===== config.mk =====
export PLATFORM = asap7
export DESIGN_NAME = stack_ctrl
export DESIGN_NICKNAME = d
export VERILOG_FILES = /design/src/rtl/stack_ctrl.sv
export SDC_FILE = /design/constraint.sdc
export NUM_CORES = 1
export LEC_CHECK = 0
export BUFFER_PORTS_ARGS = -buffer_cell BUFx2_ASAP7_75t_R
export CAP_MARGIN = 0
export CORE_ASPECT_RATIO = 1.5
export CORE_MARGIN = 1
export CORE_UTILIZATION = 50
export CORNER = BC
export CTS_CLUSTER_DIAMETER = 20
export DETAILED_ROUTE_END_ITERATION = 7
export PLACE_DENSITY = 0.79
export REMOVE_ABC_BUFFERS = 1
export SYNTH_ARGS = -nofsm -noshare
export SYNTH_HDL_FRONTEND = slang
export SYNTH_SLANG_ARGS = --single-unit

===== constraint.sdc =====
# times in ps, capacitances in fF
create_clock -name clk -period 260 [get_ports clk]
set_input_delay 78 -clock clk [delete_from_list [all_inputs] [get_ports clk]]
set_output_delay 78 -clock clk [all_outputs]
set_load 2 [all_outputs]

===== src/rtl/stack_ctrl.sv =====
// stack_ctrl: push/pop stack sequencer for a registered byte memory; STACK_GUARD_EN enables overflow/underflow blocking and sticky err
module stack_ctrl #(
  parameter int ADDRWIDTH = 3,
  parameter int SP_INIT = 2**ADDRWIDTH-1
) (
  input  logic                 clk,
  input  logic                 rst,
  input  logic                 push,
  input  logic                 pop,
  input  logic [7:0]           push_data,
  output logic                 ready,
  output logic [7:0]           pop_data,
  output logic                 pop_valid,
  output logic [ADDRWIDTH-1:0] sp,
  output logic                 full,
  output logic                 empty,
  output logic                 err,
  output logic                 mem_cs,
  output logic                 mem_rw,
  output logic [ADDRWIDTH-1:0] mem_addr,
  output logic [7:0]           mem_din,
  input  logic [7:0]           mem_dout
);
  localparam int DEPTH = 2**ADDRWIDTH;
  typedef enum logic [1:0] {IDLE, PUSH_WR, POP_RD, POP_CAP} state_t;
  state_t state;
  logic [ADDRWIDTH:0] count;
  logic push_blk, pop_blk;
  assign ready = state == IDLE;
  assign full = count == (ADDRWIDTH+1)'(DEPTH);
  assign empty = count == '0;
`ifdef STACK_GUARD_EN
  assign push_blk = full;
  assign pop_blk = empty;
`else
  assign push_blk = 1'b0;
  assign pop_blk = 1'b0;
  assign err = 1'b0;
`endif
  always_ff @(posedge clk or posedge rst) begin
    if (rst) begin
      state <= IDLE;
      count <= '0;
      sp <= ADDRWIDTH'(SP_INIT);
      mem_cs <= 1'b1;
      mem_rw <= 1'b1;
      mem_addr <= '0;
      mem_din <= '0;
      pop_data <= '0;
      pop_valid <= 1'b0;
`ifdef STACK_GUARD_EN
      err <= 1'b0;
`endif
    end else begin
      pop_valid <= 1'b0;
      case (state)
        IDLE: begin
          if (push && !push_blk) begin
            sp <= sp + 1'b1;
            mem_addr <= sp + 1'b1;
            mem_din <= push_data;
            mem_cs <= 1'b0;
            mem_rw <= 1'b0;
            count <= full ? count : count + 1'b1;
            state <= PUSH_WR;
          end else if (!push && pop && !pop_blk) begin
            mem_addr <= sp;
            mem_cs <= 1'b0;
            mem_rw <= 1'b1;
            state <= POP_RD;
          end
`ifdef STACK_GUARD_EN
          if ((push && push_blk) || (!push && pop && pop_blk)) err <= 1'b1;
`endif
        end
        PUSH_WR: begin
          mem_cs <= 1'b1;
          mem_rw <= 1'b1;
          state <= IDLE;
        end
        POP_RD: begin
          sp <= sp - 1'b1;
          count <= empty ? count : count - 1'b1;
          state <= POP_CAP;
        end
        default: begin
          pop_data <= mem_dout;
          pop_valid <= 1'b1;
          mem_cs <= 1'b1;
          state <= IDLE;
        end
      endcase
    end
  end
endmodule


==> run_results.csv, run 1 <==
group,metric,value,unit
clock_tree,htree_num_levels,2,
timing,clock_skew,2.54,ps
setup_path,critical_path_class,"register to output pin",
timing,finalSetupViolations,0,
yosys,synth_cells,164,
clock_tree,post-cts-setup-buffers,0,
clock_tree,cts_resized,0,
setup_path,worst-path-buf-inv,1,
timing,slew_headroom,0.717,
yosys,synth_top_area_frac,0.503,
clock_tree,cts.sinks,31,
setup_path,crit_slowest_cell,"DFFASRHQNx1",
routing,vias,1608,
setup_path,path_depth,3,
grt,grt_pass1_vias,1581,
setup_path,crit_required,182,ps
routing,wl_m3,198,um
setup_path,r2r_cells,6,
grt,grt_pass1_wl,668,um
run_status,status,"complete, no violations",
power,finalPower,0.989,mW
setup_path,slowest_delay,59,ps
timing,final-max-slew-violation-count,0,
routing,wl,400,um
yosys,synth.avg_cell_area,0.143,um2
setup_path,cp.arrival,155,ps
routing,drt_pass1_iterations,2,
clock_tree,clk_path_buf_depth,2,
floorplanning,die_area,78.6,um2
timing,fin_crit_sh,0.898,
clock_tree,cts_buffers,5,
routing,wl_per_cell,1.32,um
floorplanning,core,44.6,um2
placed_design,placed_cells,297,
yosys,yosys.area.top_type,"DFFASRHQNx1",
setup_path,critPathLaunchType,"register",
yosys,synth_seq_cells,31,
cells_and_area,layoutNonFillerInstCount,304,
floorplanning,num_rows,30,
routing,viasPerCell,5.29,
grt,grt_usage,0.0641,
cells_and_area,syn2layout_area_growth,28.8,%
cells_and_area,diodes,0,
flow_run,cap_violations,0,
routing,m4RoutedLength,36,um
yosys,ys_types,27,
yosys,netlist_area,23.4,um2
routing,ant_nets,0,
setup_path,worstPathMaxFanout,6,
power,leakage,14.4,nW
cells_and_area,fill_cells,248,
timing,fmax,4.28,GHz
timing,layout_min_cycle_time,233,ps
clock_tree,holdBufCountCts,0,
floorplanning,die_h,10.4,um
placed_design,portBuffers,47,
floorplanning,die_width,7.58,um
clock_tree,root_buffer,"BUFx2",
cells_and_area,drive_gt1_frac,0.414,
setup_path,path_delay_family,"flip-flops",
timing,rsz0062_at_grt,"no",
floorplanning,initial_utilization,0.524,
min_path,holdPathStages,1,
routing,drtIter0Drc,27,
grt,grt-ovfl-total,0,
clock_tree,clkSlewWorstSetupHoldPaths,20,ps
setup_path,path_cells,"AND3x1, AND2x2, BUFx2",
power,max-vdd-ir-drop,13.2,mV
timing,finalSetupTns,0,ps
routing,drc_errors,0,
timing,tightest_slew,90.5,ps
yosys,ys_top_cells_by_area,"DFFASRHQNx1, OA21x2, INVx1",
routing,m2_length,133,um
power,power_density,32900,mW/mm2
setup_path,crit_path_end_kind,"output pin",
min_path,hold_class,"register to register",
clock_tree,tritoncts,"built",
timing,hold_viol,0,
cells_and_area,final_nets,265,
yosys,yosys_warnings,1,
cells_and_area,utilization,0.675,
grt,grt_max_degree,17,
placed_design,dp_hpwl,330,um
floorplanning,ios,49,
placed_design,place.gp.congestion,0.500,
clock_tree,clock_latency,36,ps
yosys,ys_seq_area_frac,0.503,
area by class of cell:
class	count	area, um2	area share
multi-input combinational	87	8.94	0.297
tie	32	1.40	0.0465
timing repair buffer	52	3.86	0.128
clock buffer	7	0.773	0.0257
inverter	35	1.62	0.0538
tap	60	1.75	0.0581
sequential	31	11.8	0.391
per-layer routing:
layer,track usage,share of wire,vias to the layer above
M7,0,0,-
M6,0,0,0
M1,-,-,630
M4,0.0219,0.090,41
M2,0.129,0.33,835
M5,0.0345,0.080,0
M3,0.129,0.50,102
cell families (layout without fill, tap and decap cells):
family | Yosys count | in the layout | share of synthesized area
AOI/OAI and AO/OA | 35 | 35 | 0.152
xor gates and xnor gates | 5 | 5 | 0.0343
buffers and inverters | 44 | 94 | 0.111
DFF | 31 | 31 | 0.503
adders and majority gates | 1 | 1 | 0.00873
and+or+nand+nor | 46 | 46 | 0.187
other | 2 | 32 | 0.00374
path summary, 6_finish.rpt:
path	startpoint	endpoint	slack (ps)
worst max-delay path	count[0]	empty	27
worst min-delay path	mem_cs	mem_cs	40
worst max register to register	state[1]	count[2]	58
worst min register to register	mem_cs	mem_cs	40
max in group asynchronous	rst	pop_data[3]	145
min in group asynchronous	rst	pop_data[2]	56
cells in the final DEF, fill, tap and decap left out, types with 6 or more instances in the layout:
cell,synthesis,routed
AND2x2,6,6
AND3x1,6,6
AO21x1,7,7
BUFx2,3,52
DFFASRHQNx1,31,31
INVx1,32,32
NAND2x1,10,10
OA21x2,22,22
OR3x1,12,12
TIEHIx1,1,31
cells in the mapped netlist:
library cell and number:
INVx1 32, BUFx6f 4, OA21x2 22, OR4x1 1, TIELOx1 1, INVx2 2, OR2x2 2, BUFx2 3
AND3x1 6, OA211x2 1, OAI21x1 2, OR3x1 12, AND2x4 2, AND4x1 1, XNOR2x2 5, NAND3x2 1
NOR2x1 5, FAx1 1, TIEHIx1 1, NAND2x1 10, DFFASRHQNx1 31, BUFx3 2, AO32x1 1, AO21x1 7
AOI21x1 2, INVx5 1, AND2x2 6
power by group:
part           internal, mW  total [mW]  switching (mW)
Clock                0.0688       0.125          0.0564
Sequential            0.306       0.381          0.0750
Combinational         0.258       0.482           0.224
Total                 0.633       0.989           0.356
per-stage QoR:
stage / setup WS (ps) / hold WS (ps) / instance area (um2)
3_3_place_gp: 64.7 / 39.6 / 29.3
6_report: 26.5 / 40.2 / 30.1
2_1_floorplan: 49.2 / 38.2 / 23.7
5_1_grt: 20.6 / 42.0 / 30.1
3_5_place_dp: 62.4 / 40.7 / 29.3
4_1_cts: 26.2 / 40.7 / 30.1
sequential cells by signal, indices dropped and copies added, names as in the netlist:
register / cells
mem_din: 8
pop_data: 8
count: 4
mem_addr: 3
sp: 3
state: 2
mem_cs: 1
mem_rw: 1
pop_valid: 1
worst register-to-register path, stage by stage (launching register included):
cell and delay, ps:
DFFASRHQNx1 73, INVx5 15, AND2x2 21, FAx1 22
AND3x1 25, OR2x2 17, AO32x1 17
Power figures use the tool's default switching activity.
==> run 2: changes to the inputs <==
--- a/config.mk
+++ b/config.mk
@@ -11,9 +11,11 @@
 export CORE_MARGIN = 1
 export CORE_UTILIZATION = 50
 export CORNER = BC
-export CTS_CLUSTER_DIAMETER = 20
+export CTS_BUF_LIST = BUFx2_ASAP7_75t_R BUFx4_ASAP7_75t_R BUFx8_ASAP7_75t_R
+export CTS_CLUSTER_DIAMETER = 40
 export DETAILED_ROUTE_END_ITERATION = 7
 export PLACE_DENSITY = 0.79
+export RECOVER_POWER = 50
 export REMOVE_ABC_BUFFERS = 1
 export SYNTH_ARGS = -nofsm -noshare
 export SYNTH_HDL_FRONTEND = slang
==> run_results.csv, run 2 (same netlist as run 1, synthesis figures left out) <==
group,metric,value,unit
run_status,status,"complete, no violations",
cells_and_area,drive_gt1_frac,0.410,
timing,fin_crit_sh,0.898,
setup_path,worstPathMaxFanout,6,
routing,wl_m3,196,um
routing,maxUsedRoutingLayer,"M5",
timing,finalSetupTns,0,ps
power,power_density,32200,mW/mm2
routing,wl_per_cell,1.32,um
routing,m2_length,136,um
setup_path,critPathLaunchType,"register",
setup_path,r2r_cells,6,
routing,drc_errors,0,
timing,clock_skew,2.72,ps
power,max-vdd-ir-drop,12.8,mV
cells_and_area,syn2layout_area_growth,27.7,%
grt,grt_pass1_vias,1581,
routing,drtIter0Drc,25,
floorplanning,die_area,78.6,um2
routing,vias,1599,
min_path,hold_class,"register to register",
routing,ant_nets,0,
timing,hold_viol,0,
setup_path,crit_required,182,ps
timing,rsz0062_at_grt,"no",
clock_tree,cts_buffers,5,
power,p_sw,0.355,mW
floorplanning,num_rows,30,
placed_design,dp_hpwl,330,um
routing,wl,400,um
clock_tree,clkSlewWorstSetupHoldPaths,20,ps
placed_design,portBuffers,47,
clock_tree,root_buffer,"BUFx2",
power,p_int,0.607,mW
timing,slew_headroom,0.722,
grt,grt_max_degree,17,
setup_path,cp.arrival,155,ps
clock_tree,htree_num_levels,2,
placed_design,dp_slack,62.4,ps
power,clkPwrFrac,0.105,
floorplanning,core,44.6,um2
setup_path,critical_path_class,"register to output pin",
clock_tree,holdBufCountCts,0,
timing,layout_min_cycle_time,233,ps
clock_tree,tritoncts,"built",
setup_path,crit_path_end_kind,"output pin",
routing,drt_pass1_iterations,2,
timing,final-max-slew-violation-count,0,
floorplanning,die_width,7.58,um
timing,setup_ws,26.5,ps
cells_and_area,diodes,0,
clock_tree,clk_path_buf_depth,2,
min_path,holdPathStages,1,
routing,m4RoutedLength,34,um
routing,viasPerCell,5.26,
clock_tree,cts.sinks,31,
grt,grt_pass1_wl,669,um
clock_tree,clock_latency,36,ps
cells_and_area,final_nets,265,
clock_tree,post-cts-setup-buffers,0,
timing,fmax,4.28,GHz
cells_and_area,final_cell_mix,"BUFx2, INVx1, DFFASRHQNx1, TIEHIx1, OA21x2",
power,power.combinational.fraction,0.499,
power,switching_share,0.369,
floorplanning,initial_utilization,0.524,
timing,finalSetupViolations,0,
cells_and_area,fill_cells,252,
grt,grt-ovfl-total,0,
placed_design,place.gp.congestion,0.500,
floorplanning,die_h,10.4,um
cells_and_area,mostFrequentLayoutCell,"BUFx2",
clock_tree,cts_resized,0,
cells_and_area,reg.largest.list,"mem_din: 8 flops, pop_data: 8 flops, count: 4 flops",
flow_run,cap_violations,0,
grt,grt_usage,0.0643,
floorplanning,ios,49,
power,leakage,14.0,nW
timing,tightest_slew,89.0,ps
power,sequentialPowerShare,0.396,
run 2: changes by cell type in the layout (fill, tap and decap cells not counted):
cell,delta
BUFx2,+4
BUFx12,-1
INVx1,+1
BUFx3,-4
run 2: area by class of cell:
cell class	instances	area, um2	area share
clock buffer	6	0.539	0.0181
clock inverter	1	0.0583	0.00195
inverter	35	1.60	0.0537
multi-input combinational	87	8.94	0.299
sequential	31	11.8	0.394
tap	60	1.75	0.0586
tie	32	1.40	0.0469
timing repair buffer	52	3.81	0.128
run 2: worst paths after layout:
path	end	slack (ps)	startpoint
max	empty	27	count[0]
min	mem_cs	40	mem_cs
max reg2reg	count[2]	58	state[1]
min reg2reg	mem_cs	40	mem_cs
max in group asynchronous	pop_data[5]	142	rst
min in group asynchronous	pop_data[2]	56	rst
run 2: power by group through the flow:
stage | sequential, mW | clock (mW) | combinational [mW]
final | 0.381 | 0.101 | 0.481
after global routing | 0.387 | 0.107 | 0.503
after CTS | 0.381 | 0.102 | 0.487
after detailed placement | 0.388 | 0 | 0.484
after global placement | 0.386 | 0 | 0.481
after floorplan | 0.389 | 0 | 0.351
run 2: worst max-delay path, stage by stage (launching register included):
cell	delay, ps
DFFASRHQNx1	59
AND3x1	28
AND2x2	17
BUFx2	14
run 2: layer usage:
layer  up-vias  track usage
M7           -            0
M6           0            0
M1         630            -
M4          41       0.0219
M2         831        0.131
M5           0       0.0345
M3          97        0.129
run 2: metrics by stage:
| stage | total power [mW] | cell area [um2] | hold WS [ps] | util | instances |
|---|---|---|---|---|---|
| 6_report | 0.962 | 29.8 | 40.2 | 0.669 | 304 |
| 5_1_grt | 0.996 | 29.8 | 42.0 | 0.669 | 304 |
| 4_1_cts | 0.971 | 29.9 | 40.7 | 0.671 | 304 |
| 3_5_place_dp | 0.872 | 29.3 | 40.7 | 0.657 | 297 |
| 3_3_place_gp | 0.867 | 29.3 | 39.6 | 0.657 | 297 |
| 2_1_floorplan | 0.740 | 23.7 | 38.2 | - | 185 |
==> run 3: changes to the inputs <==
==> constraint.sdc (replaced) <==
# times in ps, capacitances in fF
create_clock -name clk -period 260 [get_ports clk]
set_input_delay 13 -clock clk [delete_from_list [all_inputs] [get_ports clk]]
set_output_delay 13 -clock clk [all_outputs]
set_load 2 [all_outputs]
==> run_results.csv, run 3 (same netlist as run 1, synthesis figures left out) <==
group,metric,value,unit
run_status,status,"complete, no violations",
grt,grt_usage,0.0691,
power,power.combinational.fraction,0.506,
routing,ant_nets,0,
clock_tree,clock_latency,36,ps
routing,wl,423,um
cells_and_area,diodes,0,
cells_and_area,fill_cells,242,
cells_and_area,syn2layout_area_growth,30.9,%
setup_path,rrSetupSlack,62,ps
timing,setup_ws,62.1,ps
routing,vias,1646,
timing,tightest_slew,113,ps
cells_and_area,multi_input_area,8.94,um2
placed_design,portBuffers,47,
routing,wl_per_cell,1.35,um
placed_design,dp_hpwl,317,um
cells_and_area,design_area,30.6,um2
placed_design,place_area,29.2,um2
timing,finalSetupViolations,0,
clock_tree,tritoncts,"built",
clock_tree,clkSlewWorstSetupHoldPaths,21,ps
timing,slew_headroom,0.647,
timing,fmax,5.05,GHz
grt,grt-ovfl-total,0,
routing,drt_pass1_iterations,2,
setup_path,critical_path_class,"register to register",
setup_path,critPathLaunch,"state[0]",
clock_tree,cts_buffers,5,
floorplanning,num_rows,30,
floorplanning,die_h,10.4,um
power,power_density,31700,mW/mm2
timing,layout_min_cycle_time,198,ps
grt,grt_pass1_wl,710,um
cells_and_area,drive_gt1_frac,0.437,
clock_tree,cts.sinks,31,
power,p_int,0.609,mW
setup_path,critPathLaunchType,"register",
timing,finalSetupTns,0,ps
power,leakage,14.5,nW
routing,drc_errors,0,
floorplanning,core,44.6,um2
cells_and_area,utilization,0.686,
clock_tree,clk_path_buf_depth,2,
timing,rsz0062_at_grt,"no",
power,sequentialPowerShare,0.389,
floorplanning,ios,49,
min_path,hold_class,"input port to register",
floorplanning,die_width,7.58,um
setup_path,crit_required,282,ps
timing,hold_viol,0,
cells_and_area,final_nets,275,
grt,grt_max_degree,19,
setup_path,crit_end,"count[2]",
power,clkPwrFrac,0.105,
clock_tree,root_buffer,"BUFx2",
grt,grt_pass1_vias,1587,
setup_path,worstPathMaxFanout,9,
setup_path,timing.rr.start,"state[0]",
timing,clock_skew,3.26,ps
timing,final-max-slew-violation-count,0,
cells_and_area,regArea,11.8,um2
clock_tree,htree_num_levels,2,
power,switching_share,0.371,
placed_design,dp_slack,69.8,ps
routing,viasPerCell,5.24,
cells_and_area,reg.largest.list,"mem_din: 8 flops, pop_data: 8 flops, count: 4 flops",
power,p_sw,0.360,mW
routing,drtIter0Drc,25,
setup_path,cp.arrival,220,ps
floorplanning,initial_utilization,0.524,
flow_run,cap_violations,0,
power,max-vdd-ir-drop,12.0,mV
setup_path,crit_path_end_kind,"register",
cells_and_area,final_cell_mix,"BUFx2, INVx1, DFFASRHQNx1, TIEHIx1, OA21x2",
setup_path,regToRegEndpoint,"count[2]",
cells_and_area,mostFrequentLayoutCell,"BUFx2",
timing,fin_crit_sh,0.761,
placed_design,place.gp.congestion,0.496,
setup_path,r2r_cells,5,
clock_tree,cts_resized,0,
floorplanning,die_area,78.6,um2
==> run 3: cell types whose count changed in the layout (fill, tap and decap cells not counted), sizes merged <==
cell,change
BUF,+10
==> run 3: what timing repair did <==
item                      CTS  global route
hold endpoints to repair   12             2
setup buffers               0             0
hold buffers                9             2
==> run 3: worst min-delay path by stage <==
stage | start | endpoint | slack, ps | cells after the start
final | push_data[5] | mem_din[5] | 1 | 3
after floorplan | push_data[0] | mem_din[0] | 18 | 1
after global routing | push_data[4] | mem_din[4] | 0.3 | 3
after global placement | push_data[3] | mem_din[3] | 30 | 2
after detailed placement | push_data[2] | mem_din[2] | 30 | 2
after CTS | push_data[5] | mem_din[5] | 0.7 | 3
==> run 3: metrics by stage <==
stage          hold WS [ps]  cells  total power, mW
3_3_place_gp           29.5    296            0.865
6_report               1.48    314            0.969
5_1_grt               0.322    314             1.00
2_1_floorplan          17.9    185            0.740
3_5_place_dp           29.8    296            0.870
4_1_cts               0.674    312            0.972
==> run 3: per-layer routing <==
metal,share of wire,routed length (um),vias up,track usage
M5,0.069,29,0,0.0355
M3,0.51,216,94,0.141
M4,0.076,32,37,0.0204
M7,0,0,-,0
M1,-,-,650,-
M6,0,0,0,0
M2,0.34,144,865,0.141
==> run 3: final cells by class <==
type	instances	share of cell area
tap	60	0.0572
clock buffer	6	0.0176
sequential	31	0.384
multi-input combinational	87	0.292
timing repair buffer	62	0.149
inverter	35	0.0529
clock inverter	1	0.00191
tie	32	0.0457
==> run 3: critical path: stages (launching register included) <==
cell and delay, ps:
DFFASRHQNx1 72, AND2x2 28, FAx1 23, AND3x1 25, OR2x2 17, AO32x1 17
==> run 3: power by group through the flow <==
| stage | combinational, mW | sequential [mW] | clock [mW] |
|---|---|---|---|
| 2_1_floorplan | 0.351 | 0.389 | 0 |
| 3_3_place_gp | 0.483 | 0.382 | 0 |
| 3_5_place_dp | 0.487 | 0.383 | 0 |
| 4_1_cts | 0.492 | 0.377 | 0.103 |
| 5_1_grt | 0.514 | 0.383 | 0.108 |
| 6_report | 0.491 | 0.377 | 0.102 |
